[config.mk]
export PLATFORM = asap7
export DESIGN_NAME = multicycle_ctrl_fsm_flat
export DESIGN_NICKNAME = d
export VERILOG_FILES = /design/src/rtl/multicycle_ctrl_fsm_if.sv /design/src/rtl/multicycle_ctrl_fsm.sv /design/src/flat_wrapper.sv
export SDC_FILE = /design/constraint.sdc
export NUM_CORES = 1
export LEC_CHECK = 0
export ABC_AREA = 1
export BUFFER_PORTS_ARGS = -buffer_cell BUFx2_ASAP7_75t_R
export CORE_MARGIN = 1.5
export CORE_UTILIZATION = 25
export CORNER = TC
export DETAILED_ROUTE_END_ITERATION = 8
export GPL_TIMING_DRIVEN = 0
export SLEW_MARGIN = 20
export SYNTH_ARGS = -nofsm -noshare
export SYNTH_HDL_FRONTEND = slang
export SYNTH_SLANG_ARGS = --single-unit
[constraint.sdc]
# times in ps, capacitances in fF
create_clock -name clk -period 310 [get_ports clk]
set_input_delay 62 -clock clk [delete_from_list [all_inputs] [get_ports clk]]
set_output_delay 62 -clock clk [all_outputs]
set_load 0.5 [all_outputs]
[src/rtl/multicycle_ctrl_fsm_if.sv]
// Control bus between the multi-cycle controller and the datapath.
// master = controller (multicycle_ctrl_fsm), slave = datapath side.
interface multicycle_ctrl_fsm_if;
   logic [5:0] opcode;
   logic       zero;
   logic       mem_ready;
   logic       pc_en;
   logic [1:0] pc_source;
   logic       i_or_d;
   logic       mem_read;
   logic       mem_write;
   logic       ir_write;
   logic       reg_dst;
   logic       mem_to_reg;
   logic       reg_write;
   logic       ctrl_aluSrcA;
   logic [1:0] ctrl_aluSrcB;
   logic [1:0] ctrl_aluOp;
   logic       illegal_op;

   modport master (
      input  opcode, zero, mem_ready,
      output pc_en, pc_source, i_or_d, mem_read, mem_write, ir_write,
             reg_dst, mem_to_reg, reg_write, ctrl_aluSrcA, ctrl_aluSrcB,
             ctrl_aluOp, illegal_op
   );

   modport slave (
      output opcode, zero, mem_ready,
      input  pc_en, pc_source, i_or_d, mem_read, mem_write, ir_write,
             reg_dst, mem_to_reg, reg_write, ctrl_aluSrcA, ctrl_aluSrcB,
             ctrl_aluOp, illegal_op
   );
endinterface

[src/rtl/multicycle_ctrl_fsm.sv]
// Main control FSM of the multi-cycle MIPS core, with retired-instruction counter.
// Define CTRL_JUMP_EN to build the JUMP state (opcode 000010); otherwise j is illegal.
module multicycle_ctrl_fsm #(
   parameter int unsigned CNT_W = 32
) (
   input  logic                  clk,
   input  logic                  reset,
   multicycle_ctrl_fsm_if.master bus,
   output logic [3:0]            state,
   output logic [CNT_W-1:0]      instr_retired
);

   typedef enum logic [3:0] {
      IDLE      = 4'd0,
      FETCH     = 4'd1,
      DECODE    = 4'd2,
      MEM_ADDR  = 4'd3,
      MEM_READ  = 4'd4,
      MEM_WB    = 4'd5,
      MEM_WRITE = 4'd6,
      R_EXEC    = 4'd7,
      R_WB      = 4'd8,
      BRANCH    = 4'd9,
`ifdef CTRL_JUMP_EN
      JUMP      = 4'd10,
`endif
      ADDI_EXEC = 4'd11,
      ADDI_WB   = 4'd12
   } state_t;

   localparam logic [5:0] OP_R    = 6'b000000;
   localparam logic [5:0] OP_LW   = 6'b100011;
   localparam logic [5:0] OP_SW   = 6'b101011;
   localparam logic [5:0] OP_BEQ  = 6'b000100;
   localparam logic [5:0] OP_ADDI = 6'b001000;
`ifdef CTRL_JUMP_EN
   localparam logic [5:0] OP_J    = 6'b000010;
`endif

   state_t cur_state, nxt_state;
   logic   is_store;
   logic   pc_write, pc_write_cond, retire;

   // lw/sw choice is latched at DECODE so MEM_ADDR does not depend on a stable IR.
   always_ff @(posedge clk or posedge reset) begin
      if (reset) begin
         cur_state     <= IDLE;
         is_store      <= 1'b0;
         instr_retired <= '0;
      end else begin
         cur_state <= nxt_state;
         if (cur_state == DECODE)
            is_store <= (bus.opcode == OP_SW);
         if (retire)
            instr_retired <= instr_retired + CNT_W'(1);
      end
   end

   always_comb begin
      nxt_state = cur_state;
      case (cur_state)
         IDLE:      nxt_state = FETCH;
         FETCH:     if (bus.mem_ready) nxt_state = DECODE;
         DECODE: begin
            case (bus.opcode)
               OP_R:         nxt_state = R_EXEC;
               OP_LW, OP_SW: nxt_state = MEM_ADDR;
               OP_BEQ:       nxt_state = BRANCH;
               OP_ADDI:      nxt_state = ADDI_EXEC;
`ifdef CTRL_JUMP_EN
               OP_J:         nxt_state = JUMP;
`endif
               default:      nxt_state = FETCH;
            endcase
         end
         MEM_ADDR:  nxt_state = is_store ? MEM_WRITE : MEM_READ;
         MEM_READ:  if (bus.mem_ready) nxt_state = MEM_WB;
         MEM_WRITE: if (bus.mem_ready) nxt_state = FETCH;
         R_EXEC:    nxt_state = R_WB;
         ADDI_EXEC: nxt_state = ADDI_WB;
`ifdef CTRL_JUMP_EN
         JUMP,
`endif
         MEM_WB, R_WB, ADDI_WB, BRANCH: nxt_state = FETCH;
         default:   nxt_state = IDLE;
      endcase
   end

   always_comb begin
      pc_write         = 1'b0;
      pc_write_cond    = 1'b0;
      retire           = 1'b0;
      bus.pc_source    = '0;
      bus.i_or_d       = 1'b0;
      bus.mem_read     = 1'b0;
      bus.mem_write    = 1'b0;
      bus.ir_write     = 1'b0;
      bus.reg_dst      = 1'b0;
      bus.mem_to_reg   = 1'b0;
      bus.reg_write    = 1'b0;
      bus.ctrl_aluSrcA = 1'b0;
      bus.ctrl_aluSrcB = '0;
      bus.ctrl_aluOp   = '0;
      bus.illegal_op   = 1'b0;
      case (cur_state)
         FETCH: begin
            bus.mem_read     = 1'b1;
            bus.ctrl_aluSrcB = 2'b01;
            bus.ir_write     = bus.mem_ready;
            pc_write         = bus.mem_ready;
         end
         DECODE: begin
            bus.ctrl_aluSrcB = 2'b11;
            case (bus.opcode)
`ifdef CTRL_JUMP_EN
               OP_J,
`endif
               OP_R, OP_LW, OP_SW, OP_BEQ, OP_ADDI: bus.illegal_op = 1'b0;
               default:                             bus.illegal_op = 1'b1;
            endcase
         end
         MEM_ADDR, ADDI_EXEC: begin
            bus.ctrl_aluSrcA = 1'b1;
            bus.ctrl_aluSrcB = 2'b10;
         end
         MEM_READ: begin
            bus.mem_read = 1'b1;
            bus.i_or_d   = 1'b1;
         end
         MEM_WB: begin
            bus.reg_write  = 1'b1;
            bus.mem_to_reg = 1'b1;
            retire         = 1'b1;
         end
         MEM_WRITE: begin
            bus.mem_write = 1'b1;
            bus.i_or_d    = 1'b1;
            retire        = bus.mem_ready;
         end
         R_EXEC: begin
            bus.ctrl_aluSrcA = 1'b1;
            bus.ctrl_aluOp   = 2'b10;
         end
         R_WB: begin
            bus.reg_write = 1'b1;
            bus.reg_dst   = 1'b1;
            retire        = 1'b1;
         end
         ADDI_WB: begin
            bus.reg_write = 1'b1;
            retire        = 1'b1;
         end
         BRANCH: begin
            bus.ctrl_aluSrcA = 1'b1;
            bus.ctrl_aluOp   = 2'b01;
            bus.pc_source    = 2'b01;
            pc_write_cond    = 1'b1;
            retire           = 1'b1;
         end
`ifdef CTRL_JUMP_EN
         JUMP: begin
            bus.pc_source = 2'b10;
            pc_write      = 1'b1;
            retire        = 1'b1;
         end
`endif
         default: ;
      endcase
      bus.pc_en = pc_write | (pc_write_cond & bus.zero);
   end

   assign state = cur_state;

endmodule

[src/flat_wrapper.sv]
// flat-port wrapper written by rule: the top's interface ports become plain ports
module multicycle_ctrl_fsm_flat 
#(
   parameter int unsigned CNT_W = 32
)
  (clk, reset, state, instr_retired, bus_opcode, bus_zero, bus_mem_ready, bus_pc_en, bus_pc_source, bus_i_or_d, bus_mem_read, bus_mem_write, bus_ir_write, bus_reg_dst, bus_mem_to_reg, bus_reg_write, bus_ctrl_aluSrcA, bus_ctrl_aluSrcB, bus_ctrl_aluOp, bus_illegal_op);
  multicycle_ctrl_fsm_if bus_i ();
  input  logic clk;
  input  logic reset;
  output logic [3:0] state;
  output logic [CNT_W-1:0] instr_retired;
  input wire logic [$bits(bus_i.opcode)-1:0] bus_opcode;
  input wire logic [$bits(bus_i.zero)-1:0] bus_zero;
  input wire logic [$bits(bus_i.mem_ready)-1:0] bus_mem_ready;
  output wire logic [$bits(bus_i.pc_en)-1:0] bus_pc_en;
  output wire logic [$bits(bus_i.pc_source)-1:0] bus_pc_source;
  output wire logic [$bits(bus_i.i_or_d)-1:0] bus_i_or_d;
  output wire logic [$bits(bus_i.mem_read)-1:0] bus_mem_read;
  output wire logic [$bits(bus_i.mem_write)-1:0] bus_mem_write;
  output wire logic [$bits(bus_i.ir_write)-1:0] bus_ir_write;
  output wire logic [$bits(bus_i.reg_dst)-1:0] bus_reg_dst;
  output wire logic [$bits(bus_i.mem_to_reg)-1:0] bus_mem_to_reg;
  output wire logic [$bits(bus_i.reg_write)-1:0] bus_reg_write;
  output wire logic [$bits(bus_i.ctrl_aluSrcA)-1:0] bus_ctrl_aluSrcA;
  output wire logic [$bits(bus_i.ctrl_aluSrcB)-1:0] bus_ctrl_aluSrcB;
  output wire logic [$bits(bus_i.ctrl_aluOp)-1:0] bus_ctrl_aluOp;
  output wire logic [$bits(bus_i.illegal_op)-1:0] bus_illegal_op;
  assign bus_i.opcode = bus_opcode;
  assign bus_i.zero = bus_zero;
  assign bus_i.mem_ready = bus_mem_ready;
  assign bus_pc_en = bus_i.pc_en;
  assign bus_pc_source = bus_i.pc_source;
  assign bus_i_or_d = bus_i.i_or_d;
  assign bus_mem_read = bus_i.mem_read;
  assign bus_mem_write = bus_i.mem_write;
  assign bus_ir_write = bus_i.ir_write;
  assign bus_reg_dst = bus_i.reg_dst;
  assign bus_mem_to_reg = bus_i.mem_to_reg;
  assign bus_reg_write = bus_i.reg_write;
  assign bus_ctrl_aluSrcA = bus_i.ctrl_aluSrcA;
  assign bus_ctrl_aluSrcB = bus_i.ctrl_aluSrcB;
  assign bus_ctrl_aluOp = bus_i.ctrl_aluOp;
  assign bus_illegal_op = bus_i.illegal_op;
  multicycle_ctrl_fsm #(.CNT_W(CNT_W)) u_core (.clk(clk), .reset(reset), .bus(bus_i), .state(state), .instr_retired(instr_retired));
endmodule
[asap7_excerpts/config.mk]
# From asap7/config.mk (excerpt)
# A value set with ?= is a default, which the design's own settings replace.
export DONT_USE_CELLS          = *x1p*_ASAP7* *xp*_ASAP7*
export DONT_USE_CELLS          += SDF* ICG*
export MIN_ROUTING_LAYER       ?= M2
export MIN_CLK_ROUTING_LAYER   ?= M4
export MAX_ROUTING_LAYER       ?= M7
[asap7_excerpts/tech.lef]
# From asap7/lef/asap7_tech_1x_201209.lef (excerpt)
LAYER M1
  TYPE ROUTING ;
  DIRECTION VERTICAL ;
  PITCH 0.036 ;
  WIDTH 0.018 ;
END M1
LAYER M2
  TYPE ROUTING ;
  DIRECTION HORIZONTAL ;
  WIDTH 0.018 ;
  PITCH 0.045 0.036 ;
END M2
LAYER M3
  TYPE ROUTING ;
  DIRECTION VERTICAL ;
  PITCH 0.036 ;
  WIDTH 0.018 ;
END M3
LAYER M4
  TYPE ROUTING ;
  DIRECTION HORIZONTAL ;
  PITCH 0.048 ;
  WIDTH 0.024 ;
END M4
LAYER M5
  TYPE ROUTING ;
  DIRECTION VERTICAL ;
  PITCH 0.048 ;
  WIDTH 0.024 ;
END M5
LAYER M6
  TYPE ROUTING ;
  DIRECTION HORIZONTAL ;
  PITCH 0.064 ;
  WIDTH 0.032 ;
END M6
LAYER M7
  TYPE ROUTING ;
  DIRECTION VERTICAL ;
  PITCH 0.064 ;
  WIDTH 0.032 ;
  TYPE ROUTING ;
  DIRECTION VERTICAL ;
END M7
# From asap7/lef/asap7sc7p5t_28_R_1x_220121a.lef (excerpt)
SITE asap7sc7p5t
  CLASS CORE ;
  SIZE 0.054 BY 0.270 ;
END asap7sc7p5t
[asap7_excerpts/setRC.tcl]
# From asap7/setRC.tcl (excerpt)
# kohm/um and fF/um, for estimates until the routed wires are extracted.
set_layer_rc -layer M2 -resistance 4.62311E-02 -capacitance 1.84542E-01
set_layer_rc -layer M3 -resistance 3.63251E-02 -capacitance 1.53955E-01
set_layer_rc -layer M4 -resistance 2.03083E-02 -capacitance 1.89434E-01
set_layer_rc -layer M5 -resistance 1.93005E-02 -capacitance 1.71593E-01
set_layer_rc -layer M6 -resistance 1.18619E-02 -capacitance 1.76146E-01
set_layer_rc -layer M7 -resistance 1.25311E-02 -capacitance 1.47030E-01
set_wire_rc -signal -resistance 3.23151E-02 -capacitance 1.73323E-01
set_wire_rc -clock -resistance 5.13971E-02 -capacitance 1.44549E-01
[asap7_excerpts/cells.lib]
/* Parts of the Liberty data used for synthesis and timing (excerpt, values as in the source). It
   holds, for a selection of cell families, the type with the most instances after synthesis of run
   1. Some cells of the worst setup path after synthesis of run 1 are included. Delay tables are
   given for some arcs of that path, cut to the rows and columns near its slews and loads. Where
   several tables fit an arc's edges, the slowest sets its delay; tables that set no delay on this
   path are left out. The other tables are samples, cut to their first index points. All files have
   the units and conditions of the first. Other cells, attributes and tables are omitted. */
/* asap7/lib/NLDM/asap7sc7p5t_AO_RVT_TT_nldm_211120.lib.gz */
library (asap7sc7p5t_AO_RVT_TT_nldm_211120) {
  delay_model : table_lookup;
  capacitive_load_unit (1,ff);
  leakage_power_unit : "1pW";
  time_unit : "1ps";
  voltage_unit : "1V";
  input_threshold_pct_fall : 50;
  input_threshold_pct_rise : 50;
  nom_temperature : 25;
  nom_voltage : 0.7;
  output_threshold_pct_fall : 50;
  output_threshold_pct_rise : 50;
  slew_lower_threshold_pct_fall : 10;
  slew_lower_threshold_pct_rise : 10;
  slew_upper_threshold_pct_fall : 90;
  slew_upper_threshold_pct_rise : 90;
  operating_conditions (PVT_0P7V_25C) {
    process : 1;
    temperature : 25;
    voltage : 0.7;
  }
  lu_table_template (delay_template_7x7_x1) {
    variable_1 : input_net_transition;
    variable_2 : total_output_net_capacitance;
  }
  cell (AOI21x1_ASAP7_75t_R) {
    area : 0.11664;
    pin (Y) {
      direction : output;
      function : "(!A1 * !B) + (!A2 * !B)";
      timing () {
        related_pin : "B";
        timing_sense : negative_unate;
        timing_type : combinational;
        when : "(A1 * !A2)";
        cell_rise (delay_template_7x7_x1) {
          index_1 ("10, 20, 40");
          index_2 ("0.36, 0.72");
          values ( \
            "10.3047, 11.7541", \
            "13.0771, 14.8806", \
            "16.8376, 19.17" \
          );
        }
      }
    }
    pin (A1) {
      direction : input;
      capacitance : 1.11252;
      rise_capacitance : 1.09883;
      fall_capacitance : 1.11252;
    }
    pin (A2) {
      direction : input;
      capacitance : 0.963289;
      rise_capacitance : 0.963289;
      fall_capacitance : 0.962465;
    }
    pin (B) {
      direction : input;
      capacitance : 1.13437;
      rise_capacitance : 1.13437;
      fall_capacitance : 1.1324;
    }
  }
  cell (AOI22x1_ASAP7_75t_R) {
    area : 0.1458;
    pin (Y) {
      direction : output;
      function : "(!A1 * !B1) + (!A1 * !B2) + (!A2 * !B1) + (!A2 * !B2)";
      timing () {
        related_pin : "A2";
        timing_sense : negative_unate;
        timing_type : combinational;
        when : "(A1 * !B1 * B2)";
        cell_fall (delay_template_7x7_x1) {
          index_1 ("40, 80");
          index_2 ("5.76, 11.52");
          values ( \
            "34.4286, 50.8727", \
            "45.1569, 64.3421" \
          );
        }
      }
    }
    pin (A1) {
      direction : input;
      capacitance : 1.07125;
      rise_capacitance : 1.07125;
      fall_capacitance : 1.05369;
    }
    pin (A2) {
      direction : input;
      capacitance : 1.20547;
      rise_capacitance : 1.20541;
      fall_capacitance : 1.20547;
    }
    pin (B1) {
      direction : input;
      capacitance : 0.977455;
      rise_capacitance : 0.977455;
      fall_capacitance : 0.976512;
    }
    pin (B2) {
      direction : input;
      capacitance : 1.12135;
      rise_capacitance : 1.10734;
      fall_capacitance : 1.12135;
    }
  }
}
/* asap7/lib/NLDM/asap7sc7p5t_INVBUF_RVT_TT_nldm_220122.lib.gz */
library (asap7sc7p5t_INVBUF_RVT_TT_nldm_211120) {
  lu_table_template (delay_template_7x7_x1) {
    variable_1 : input_net_transition;
    variable_2 : total_output_net_capacitance;
  }
  cell (BUFx4f_ASAP7_75t_R) {
    area : 0.11664;
    pin (Y) {
      direction : output;
      function : "A";
      timing () {
        related_pin : "A";
        timing_sense : positive_unate;
        timing_type : combinational;
        cell_rise (delay_template_7x7_x1) {
          index_1 ("20, 40, 80, 160");
          index_2 ("5.76, 11.52, 23.04");
          values ( \
            "24.7324, 30.7449, 42.3014", \
            "29.9432, 36.0322, 47.7255", \
            "37.0291, 43.1207, 54.7874", \
            "46.5613, 52.7835, 64.3543" \
          );
        }
      }
    }
    pin (A) {
      direction : input;
      capacitance : 1.00419;
      rise_capacitance : 1.00419;
      fall_capacitance : 1.00375;
    }
  }
  cell (INVx1_ASAP7_75t_R) {
    area : 0.04374;
    leakage_power () {
      value : 51.1588;
    }
    pin (Y) {
      direction : output;
      function : "!A";
    }
    pin (A) {
      direction : input;
      capacitance : 0.619928;
      rise_capacitance : 0.619928;
      fall_capacitance : 0.619647;
    }
  }
  cell (INVx4_ASAP7_75t_R) {
    area : 0.08748;
    pin (Y) {
      direction : output;
      function : "!A";
      timing () {
        related_pin : "A";
        timing_sense : negative_unate;
        timing_type : combinational;
        cell_fall (delay_template_7x7_x1) {
          index_1 ("40, 80");
          index_2 ("2.88, 5.76");
          values ( \
            "12.6876, 17.405", \
            "16.5167, 23.0462" \
          );
        }
      }
    }
    pin (A) {
      direction : input;
      capacitance : 2.33645;
      rise_capacitance : 2.3361;
      fall_capacitance : 2.33645;
    }
  }
}
/* asap7/lib/NLDM/asap7sc7p5t_SEQ_RVT_TT_nldm_220123.lib */
library (asap7sc7p5t_SEQ_RVT_TT_nldm_220123) {
  lu_table_template (delay_template_7x7) {
    variable_1 : input_net_transition;
    variable_2 : total_output_net_capacitance;
  }
  cell (DFFASRHQNx1_ASAP7_75t_R) {
    area : 0.37908;
    pin (QN) {
      direction : output;
      function : "IQN";
      timing () {
        related_pin : "CLK";
        timing_sense : non_unate;
        timing_type : rising_edge;
        cell_rise (delay_template_7x7) {
          index_1 ("5, 10, 20");
          index_2 ("1.44, 2.88, 5.76");
          values ( \
            "56.4726, 65.0016, 79.1087", \
            "58.1956, 66.7304, 80.8384", \
            "61.5683, 70.0939, 84.197" \
          );
        }
      }
    }
    pin (CLK) {
      direction : input;
      capacitance : 0.462899;
      rise_capacitance : 0.462899;
      fall_capacitance : 0.461096;
    }
    pin (D) {
      direction : input;
      capacitance : 0.561679;
      rise_capacitance : 0.561679;
      fall_capacitance : 0.558755;
    }
    pin (RESETN) {
      direction : input;
      capacitance : 0.73979;
      rise_capacitance : 0.73979;
      fall_capacitance : 0.737324;
    }
    pin (SETN) {
      direction : input;
      capacitance : 1.07945;
      rise_capacitance : 1.07724;
      fall_capacitance : 1.07945;
    }
    ff (IQN,IQNN) {
      clear : "!SETN";
      clocked_on : "CLK";
      next_state : "!D";
      preset : "!RESETN";
    }
  }
}
/* asap7/lib/NLDM/asap7sc7p5t_SIMPLE_RVT_TT_nldm_211120.lib.gz */
library (asap7sc7p5t_SIMPLE_RVT_TT_nldm_211120) {
  lu_table_template (delay_template_7x7_x1) {
    variable_1 : input_net_transition;
    variable_2 : total_output_net_capacitance;
  }
  power_lut_template (power_template_7x7_x1) {
    variable_1 : input_transition_time;
    variable_2 : total_output_net_capacitance;
  }
  cell (NAND2x1_ASAP7_75t_R) {
    area : 0.08748;
    leakage_power () {
      value : 91.2355;
    }
    pin (Y) {
      direction : output;
      function : "(!A) + (!B)";
    }
    pin (A) {
      direction : input;
      capacitance : 0.990183;
      rise_capacitance : 0.990183;
      fall_capacitance : 0.953971;
    }
    pin (B) {
      direction : input;
      capacitance : 0.990331;
      rise_capacitance : 0.988843;
      fall_capacitance : 0.990331;
    }
  }
  cell (NAND2x2_ASAP7_75t_R) {
    area : 0.1458;
    pin (Y) {
      direction : output;
      function : "(!A) + (!B)";
      timing () {
        related_pin : "A";
        timing_sense : negative_unate;
        timing_type : combinational;
        cell_rise (delay_template_7x7_x1) {
          index_1 ("40, 80");
          index_2 ("2.88, 5.76, 11.52");
          values ( \
            "25.2834, 32.0861, 43.7188", \
            "34.6813, 43.8463, 58.3173" \
          );
        }
      }
    }
    pin (A) {
      direction : input;
      capacitance : 1.92205;
      rise_capacitance : 1.92205;
      fall_capacitance : 1.84754;
    }
    pin (B) {
      direction : input;
      capacitance : 2.03952;
      rise_capacitance : 2.03814;
      fall_capacitance : 2.03952;
    }
  }
  cell (NOR2x1_ASAP7_75t_R) {
    area : 0.08748;
    leakage_power () {
      value : 82.0628;
    }
    pin (Y) {
      direction : output;
      function : "(!A * !B)";
      timing () {
        related_pin : "B";
        timing_sense : negative_unate;
        timing_type : combinational;
        cell_rise (delay_template_7x7_x1) {
          index_1 ("20, 40");
          index_2 ("2.88, 5.76");
          values ( \
            "21.623, 32.8967", \
            "27.8606, 39.4473" \
          );
        }
      }
      internal_power () {
        related_pin : "B";
        rise_power (power_template_7x7_x1) {
          index_1 ("5, 10");
          index_2 ("0.72, 1.44, 2.88");
          values ( \
            "0.228081, 0.232551, 0.235763", \
            "0.22085, 0.227728, 0.229636" \
          );
        }
      }
    }
    pin (A) {
      direction : input;
      capacitance : 1.00136;
      rise_capacitance : 0.963743;
      fall_capacitance : 1.00136;
    }
    pin (B) {
      direction : input;
      capacitance : 1.01718;
      rise_capacitance : 1.01718;
      fall_capacitance : 1.01471;
    }
  }
}
# Yosys cells after proc, flatten, opt, wreduce, memory -nomap -nowiden
# Index checks and enable logic that the tools add are counted.
# W data, S select, Z words.
# word_totals
regBits	37
input_bits	10
output_inout_bits	52
elab_cells	57
# op_classes
add_sub_neg	1
eq_ne	18
muxes	21
n_bitwise	2
reduce_logical	12
# op_table
cell	n
$add A32 B1 Y32 const B	1
$pmux W4 S8	1
$eq A4 B3 Y1 const B	4
$eq A4 B4 Y1 const B	4
$pmux W4 S4	1
$eq A6 B6 Y1 const B	2
$mux W1	12
$mux W4	3
$reduce_or A5 Y1	2
$eq A4 B2 Y1 const B	2
$reduce_or A2 Y1	4
$reduce_or A4 Y1	2
$eq A6 B3 Y1 const B	1
$eq A6 B4 Y1 const B	1
$logic_not A6 Y1	1
$ne A2 B2 Y1 const B	3
$pmux W2 S3	1
$eq A4 B1 Y1 const B	1
$logic_not A4 Y1	1
$pmux W2 S2	1
$reduce_and A3 Y1	1
$reduce_or A3 Y1	1
$mux W2	1
$pmux W1 S2	1
2 further kinds	2

# Longest topological paths before layout
# Gate-level depths: netlist of run 1.
# depth
depth_word	4
ltp_mapped	10
mapped_depth_nobuf	8

# Least setup slack after synthesis of run 1
# OpenSTA, ideal clock, no wires.
# synth_timing
path_kind	reg-to-reg
start	register u_core.cur_state[3] (netlist: u_core.state[3])
end	register u_core.instr_retired[2]
arrival_ps	264.2
required_time_ps	284.0
setup_slack_ps	19.7
stages_incl_launch_ff	8
path_buffers	1
period_less_slack_ps	290.3
cell_sequence	DFFASRHQNx1 > INVx4 > NOR2x1 > AOI22x1 > NAND2x2 > BUFx4f > AOI21x1 > AOI21x1
# synth_between
elab_chain_cells	3
elab_cells_between_ends	7
cone_classes	eq/ne: 5; mux: 1; reduce/logical: 1
# synth_rtl
element	line_no	text
from (decl)	multicycle_ctrl_fsm.sv:40	state_t cur_state, nxt_state;
from (signal assigned)	multicycle_ctrl_fsm.sv:51	cur_state <= nxt_state;
$eq A4 B3 Y1 or $eq A4 B4 Y1 (tied branches)	multicycle_ctrl_fsm.sv:105	case (cur_state)
$reduce_or A4 Y1 (no line)	n/a	
$pmux W1 S2 (*)	multicycle_ctrl_fsm.sv:105	
to (signal assigned)	multicycle_ctrl_fsm.sv:55	instr_retired <= instr_retired + CNT_W'(1);
to (decl)	multicycle_ctrl_fsm.sv:10	output logic [CNT_W-1:0] instr_retired
# Mark *: on every way between the ends. The rest lies on a longest branch, timed or not.
# A chain may end at the register's enable or synchronous reset.

# Final worst setup path of run 1
# layout_timing
start	register u_core.cur_state[1] (netlist: u_core.state[1])
end	output bus_pc_en
# layout_between
elab_chain_cells	4
elab_cells_between_ends	6
cone_classes	eq/ne: 2; mux: 2; bitwise: 2
# layout_rtl
element	line_no	text
$eq A4 B4 Y1	multicycle_ctrl_fsm.sv:105	
$mux W1	multicycle_ctrl_fsm.sv:105	
$and A1 B1 Y1	multicycle_ctrl_fsm.sv:169	bus.pc_en = pc_write | (pc_write_cond & bus.zero);
$or A1 B1 Y1 (*)	multicycle_ctrl_fsm.sv:169	
to (decl)	flat_wrapper.sv:15	output wire logic [$bits(bus_i.pc_en)-1:0] bus_pc_en;
# Marks and branches as above.

# The excerpt's cells in the synthesized netlist of run 1
# synth_cells_by_type
cell	n	area_um2
NOR2x1	70	6.124
NAND2x1	57	4.986
INVx1	44	1.925
DFFASRHQNx1	37	14.026
NAND2x2	9	1.312
AOI21x1	8	0.933
INVx4	3	0.262
AOI22x1	2	0.292
BUFx4f	1	0.117
other types (24)	117	14.784
all cells	348	44.761

# Slew, load and delay along the worst setup path after synthesis of run 1
# OpenSTA, ideal clock, no wires.
# synth_launch
path_kind	reg-to-reg
launch_clock_arrival_ps	0.0
# synth_arcs
cell	pins	edge_in_out	input_slew_ps	output_load_fF	cell_delay_ps	t_out_ps
DFFASRHQNx1	CLK -> QN	rise -> rise	0.0	4.74	72.4	72.4
INVx4	A -> Y	rise -> fall	54.8	5.07	18.2	90.6
NOR2x1	B -> Y	fall -> rise	20.5	4.33	27.4	118.0
AOI22x1	A2 -> Y	rise -> fall	42.4	7.78	40.9	158.9
NAND2x2	A -> Y	fall -> rise	57.9	7.97	42.3	201.2
BUFx4f	A -> Y	rise -> rise	51.0	9.02	35.3	236.6
AOI21x1	A2 -> Y	rise -> fall	24.7	1.13	13.1	249.6
AOI21x1	B -> Y	fall -> rise	22.6	0.56	14.6	264.3
# synth_path_end
arrival_ps	264.3
required_time_ps	284.0
setup_slack_ps	19.7

==> results.py, run 1 <==
metrics = {
    "drt": {
        "drc": 0,
        "wirelength_mm": 1.02,
        "drt_iter0_drc": 20,
        "wl_m2_um": 387,
        "drt-wirelength-per-cell_um": 1.79,
        "dr.pass1.iters": 3,
        "vias_per_cell": 5.69,
        "routed-wl-m3_um": 517,
        "wl_m4_um": 74,
        "vias": 3226,
        "drtAntennaViolNets": 0,
    },
    "die": {
        "die_height_um": 16.4,
        "design.core.area_um2": 176,
        "ios": 62,
        "fp.dieW_um": 16.4,
        "start_util_pct": 25.4,
        "die_area_um2": 268,
        "std_cell_rows": 49,
    },
    "critical_path": {
        "crit_fanout": 7,
        "worstSetupStartpointType": "flop",
        "rr_endpoint": "u_core.instr_retired[27]$_DFFE_PP0P_",
        "path_cells": "BUFx12, INVx8, NOR2x2, NAND2x2, NOR2x1, AO21x1, BUFx3",
        "path_class": "reg -> out",
        "cp_slowest_cell": "DFFASRHQNx1",
        "worst_setup_path_end_kind": "output pin",
        "max_stage_delay_ps": 62,
        "r2r_setup_slack_ps": 9,
        "timing.rr.start": "u_core.state[3]$_DFFE_PP0P_",
        "arrival_ps": 249,
        "cp-startpoint": "u_core.state[1]$_DFFE_PP0P_",
        "cp.required_ps": 248,
        "ff2ff_path_depth": 10,
    },
    "layout": {
        "final_util_pct": 32.1,
        "diodes": 0,
        "stdcell_count": 567,
        "n_fill_cell": 873,
        "final_common_cell": "NOR2x1",
        "seq_area_um2": 14.0,
        "drive_gt1_share_pct": 33.9,
        "multi_input_area_um2": 26.9,
        "fin_nets": 479,
        "final_cell_area_um2": 56.7,
        "final_cell_mix": "NOR2x1, BUFx2, NAND2x1, INVx1",
        "area_delta_synth_final_pct": 26.7,
    },
    "min_path": {
        "hp-class": "in -> async",
    },
    "sta": {
        "finalHoldViolCount": 0,
        "period_minus_slack_ps": 311,
        "worst_slack_ps": -0.585,
        "finalHoldWorstSlack_ps": 16.7,
        "fmax_mhz": 3220,
        "period_share_pct": 100,
        "maxSlewViolCount": 0,
        "rsz0062_at_grt": "true",
        "tightest_slew_ps": 76.6,
        "slew_headroom_pct": 76.1,
        "tns_ps": -1.02,
        "finalSetupViolations": 2,
        "finClkSkew_ps": 3.38,
    },
    "placement": {
        "gp_congestion": 0.513,
        "dp_worst_setup_slack_ps": -16.2,
        "place_inst": 543,
        "place.detailed.hpwl_um": 833,
        "placed_cell_area_um2": 53.9,
        "portBuffers": 60,
    },
    "power": {
        "ir_drop_mv": 2.34,
        "power.density_nw_per_um2": 11800,
        "cellLeakagePower_nw": 46.9,
        "p_total_mw": 0.670,
    },
    "global_route": {
        "grt_pass1_vias": 3018,
        "grt_max_degree": 24,
        "grt_use_total_pct": 4.57,
        "grt_overflow": 0,
        "grt_pass1_wl_mm": 1.54,
    },
    "synth": {
        "yosysWarnings": 1,
        "async_reset_ff_share_pct": 100,
        "synth-seq-cells": 37,
        "synth.area.top_cells": "DFFASRHQNx1, NOR2x1, NAND2x1, XOR2x2, INVx1",
        "synth_ff_type": "DFFASRHQNx1",
        "ys_seq_area_share_pct": 31.3,
        "yosysTopAreaCellShare_pct": 31.3,
        "avgSynthCellArea_um2": 0.129,
        "synth_area_leader_cell": "DFFASRHQNx1",
        "netlist_instances": 348,
        "synth_cell_types": 33,
        "syn_area_um2": 44.8,
    },
    "clock_tree": {
        "htreeDepth": 2,
        "clk_pin_slew_worst_paths_ps": 22,
        "cts-root-buf": "BUFx4",
        "hold_buffers": 0,
        "clk_latency_ps": 56,
        "cts_inserted_buffers": 5,
        "cts.path.max_buffers": 2,
        "cts.sinks": 37,
        "cts_tree": "built",
    },
    "status": {
        "run_status": "finished with violations",
        "violations": "setup timing",
    },
    "run": {
        "drv_cap": 0,
    },
}
-- worst max path at each step --
| stage | to | slack (ps) | cells after the start |
|---|---|---|---|
| after global routing | bus_pc_en | -11 | 7 |
| final | bus_pc_en | -0.6 | 7 |
| after detailed placement | u_core.instr_retired[2]$_DFFE_PP0P_ | -16 | 7 |
| after floorplan | u_core.instr_retired[2]$_DFFE_PP0P_ | 20 | 7 |
| after global placement | u_core.instr_retired[2]$_DFFE_PP0P_ | -12 | 7 |
| after CTS | bus_pc_en | -4 | 7 |
-- routing by layer --
| metal | GRT usage, % | share of wire (%) |
|---|---|---|
| M6 | 0 | 0 |
| M7 | 0 | 0 |
| M2 | 9.35 | 38 |
| M4 | 1.91 | 7.3 |
| M5 | 1.07 | 3.4 |
| M3 | 9.76 | 51 |
-- sequential cells by signal (all words and copies together) (netlist names) --
signal                cells
u_core.instr_retired     32
u_core.is_store           1
u_core.state              4
-- where the power goes --
group	switching (mW)	internal [mW]
Clock	0.0467	0.0431
Combinational	0.218	0.194
Sequential	0.0265	0.142
-- Yosys cell counts (2+ instances only) --
cell	count
NAND2x2	9
BUFx2	4
AOI211x1	4
AND2x2	14
OR3x1	2
AO21x1	14
NAND3x1	4
DFFASRHQNx1	37
XOR2x2	23
AOI21x1	8
BUFx12f	4
AND3x1	7
OAI21x1	15
AND4x1	4
INVx4	3
NOR3x1	7
XOR2x1	3
INVx1	44
AOI22x1	2
NAND2x1	57
NOR2x2	2
NOR2x1	70
-- critical path, delay by kind of cell (launching register included) --
kind / cells / cell delay, ps
compound gates: 1 / 24
buf+inv: 3 / 61
flops: 1 / 62
simple gates: 3 / 43
-- final cells by class --
cell class	count	share of cell area, %
multi-input cells	249	47.4
tie cells	38	2.93
flip-flops and latches	37	24.7
well taps	98	5.04
inverters	50	4.60
repair buffers	78	11.2
plain buffers	10	2.72
clock buffers	7	1.34
-- logic make-up (layout without fill, tap and decap cells) --
logic type	Yosys count	in the layout	synth area share (%)
and+or+nand+nor	178	178	38.3
buffers and inverters	60	145	9.28
AOI/OAI and AO/OA	45	45	11.5
DFF	37	37	31.3
xor gates and xnor gates	26	26	9.41
other	2	38	0.195
-- what timing repair did --
action,4_1_cts,5_1_grt
setup buffers,7,10
gates resized for setup,15,5
setup endpoints to repair,32,16
pin swaps,3,5
(Power assumes the default switching activity.)
==> run 2, diff against run 1 <==
--- a/config.mk
+++ b/config.mk
@@ -8,3 +8,2 @@
 export ABC_AREA = 1
-export BUFFER_PORTS_ARGS = -buffer_cell BUFx2_ASAP7_75t_R
 export CORE_MARGIN = 1.5
@@ -13,3 +12,4 @@
 export DETAILED_ROUTE_END_ITERATION = 8
-export GPL_TIMING_DRIVEN = 0
+export DONT_BUFFER_PORTS = 1
+export GPL_TIMING_DRIVEN = 1
 export SLEW_MARGIN = 20
==> constraint.sdc (replaced) <==
# times in ps, capacitances in fF
create_clock -name clk -period 310 [get_ports clk]
set_input_delay 93 -clock clk [delete_from_list [all_inputs] [get_ports clk]]
set_output_delay 93 -clock clk [all_outputs]
set_load 0.5 [all_outputs]
==> results.py, run 2 (synthesis gave the netlist of run 1 again) <==
metrics = {
    "layout": {
        "fin_nets": 420,
        "diodes": 0,
        "top_register": "u_core.instr_retired",
        "final_cell_area_um2": 51.6,
        "largest_reg_flops": 32,
        "drive_gt1_share_pct": 24.1,
        "area_delta_synth_final_pct": 15.2,
        "stdcell_count": 509,
        "final_cell_mix": "NOR2x1, NAND2x1, INVx1, DFFASRHQNx1, TIEHIx1",
        "final_common_cell": "NOR2x1",
    },
    "critical_path": {
        "worstSetupStartpointType": "flop",
        "crit_fanout": 4,
        "arrival_ps": 231,
        "r2r_setup_slack_ps": 14,
        "cp.required_ps": 217,
        "worst_setup_path_end_kind": "output pin",
        "path_class": "reg -> out",
    },
    "power": {
        "sequentialPowerShare_pct": 28.3,
        "ir_drop_mv": 2.41,
        "combPwrFrac_pct": 57.4,
        "p_sw_mw": 0.276,
        "pwr-share-clk_pct": 14.3,
        "cellLeakagePower_nw": 38.4,
        "switching_share_pct": 45.8,
        "p_int_mw": 0.326,
        "power.density_nw_per_um2": 11700,
    },
    "sta": {
        "fmax_mhz": 3090,
        "finalSetupViolations": 8,
        "tightest_slew_ps": 123,
        "period_minus_slack_ps": 324,
        "finalHoldWorstSlack_ps": 50.6,
        "maxSlewViolCount": 0,
        "rsz0062_at_grt": "true",
        "period_share_pct": 104,
        "finalHoldViolCount": 0,
        "finClkSkew_ps": 3.54,
        "worst_slack_ps": -13.5,
        "slew_headroom_pct": 61.5,
    },
    "global_route": {
        "grt_pass1_vias": 2871,
        "grt_overflow": 0,
        "grt_max_degree": 38,
        "grt_use_total_pct": 4.49,
        "grt_pass1_wl_mm": 1.51,
    },
    "drt": {
        "vias_per_cell": 5.90,
        "routed-wl-m3_um": 494,
        "wl_m4_um": 89,
        "drc": 0,
        "vias": 3005,
        "dr.pass1.iters": 4,
        "wirelength_um": 975,
        "drtAntennaViolNets": 0,
        "wl_m2_um": 349,
        "drt-wirelength-per-cell_um": 1.92,
        "drt_iter0_drc": 26,
    },
    "die": {
        "fp.dieW_um": 16.4,
        "die_area_um2": 268,
        "std_cell_rows": 49,
        "die_height_um": 16.4,
        "ios": 62,
        "design.core.area_um2": 176,
        "start_util_pct": 25.4,
    },
    "placement": {
        "portBuffers": 0,
        "place_inst": 486,
        "place.detailed.hpwl_um": 795,
        "placed_cell_area_um2": 48.9,
        "gp_congestion": 0.520,
    },
    "clock_tree": {
        "cts.sinks": 37,
        "cts.path.max_buffers": 2,
        "hold_buffers": 0,
        "clk_latency_ps": 56,
        "cts-root-buf": "BUFx4",
        "cts_tree": "built",
        "clk_pin_slew_worst_paths_ps": 23,
        "cts_inserted_buffers": 5,
        "htreeDepth": 2,
    },
    "status": {
        "violations": "setup timing",
        "run_status": "finished with violations",
    },
    "min_path": {
        "hp-class": "in -> reg",
    },
    "run": {
        "drv_cap": 0,
    },
}
[run 2: what timing repair did]
action,in CTS,in global routing
gates resized for setup,12,1
setup endpoints to repair,11,11
setup buffers,12,3
pin swaps,8,2
[run 2: critical path, cell delays in order, from the launching register on]
cell and delay [ps]:
DFFASRHQNx1 76, BUFx6f 28, BUFx6f 17, AND3x4 23, OR3x1 29
[run 2: power by group through the flow]
stage	sequential (mW)	combinational, mW	clock, mW
detailed placement	0.175	0.294	0
floorplan	0.171	0.278	0
finish	0.170	0.345	0.0860
CTS	0.170	0.342	0.0880
global placement	0.175	0.293	0
global route	0.172	0.364	0.0923
[run 2: path summary, 6_finish.rpt]
check | start | endpoint | cells past startpoint
max reg2reg | u_core.state[1]$_DFFE_PP0P_ | u_core.instr_retired[9]$_DFFE_PP0P_ | 9
max | u_core.state[2]$_DFFE_PP0P_ | bus_ctrl_aluSrcA | 4
min reg2reg | u_core.is_store$_DFFE_PP0P_ | u_core.is_store$_DFFE_PP0P_ | 2
min | bus_opcode[3] | u_core.is_store$_DFFE_PP0P_ | 2
max in group asynchronous | reset | u_core.instr_retired[27]$_DFFE_PP0P_ | 2
min in group asynchronous | reset | u_core.instr_retired[9]$_DFFE_PP0P_ | 2
[run 2: layout make-up]
type / instances / area [um^2]
sequential: 37 / 14.0
inverter: 50 / 2.55
multi-input combinational: 249 / 26.9
tap: 98 / 2.86
tie: 38 / 1.66
clock buffer: 8 / 0.729
timing repair buffer: 29 / 2.86
fill: 846 / 125
[run 2: per-stage QoR]
step	setup slack [ps]	TNS, ps	util (%)	total power [mW]
4_1_cts	-12.8	-71.2	29.1	0.600
6_report	-13.5	-68.2	29.2	0.602
5_1_grt	-20.8	-160	29.2	0.629
2_1_floorplan	19.7	0	-	0.450
3_3_place_gp	13.9	0	27.7	0.468
3_5_place_dp	8.22	0	27.7	0.470
[run 2: per-layer routing]
layer  GRT usage (%)  vias to the layer above  share of wire, %
M2              9.09                     1663                36
M3              9.45                      151                51
M4              2.22                       46               9.1
M7                 0                        -                 0
M1                 -                     1145                 -
M6                 0                        0                 0
M5              1.02                        0               4.3
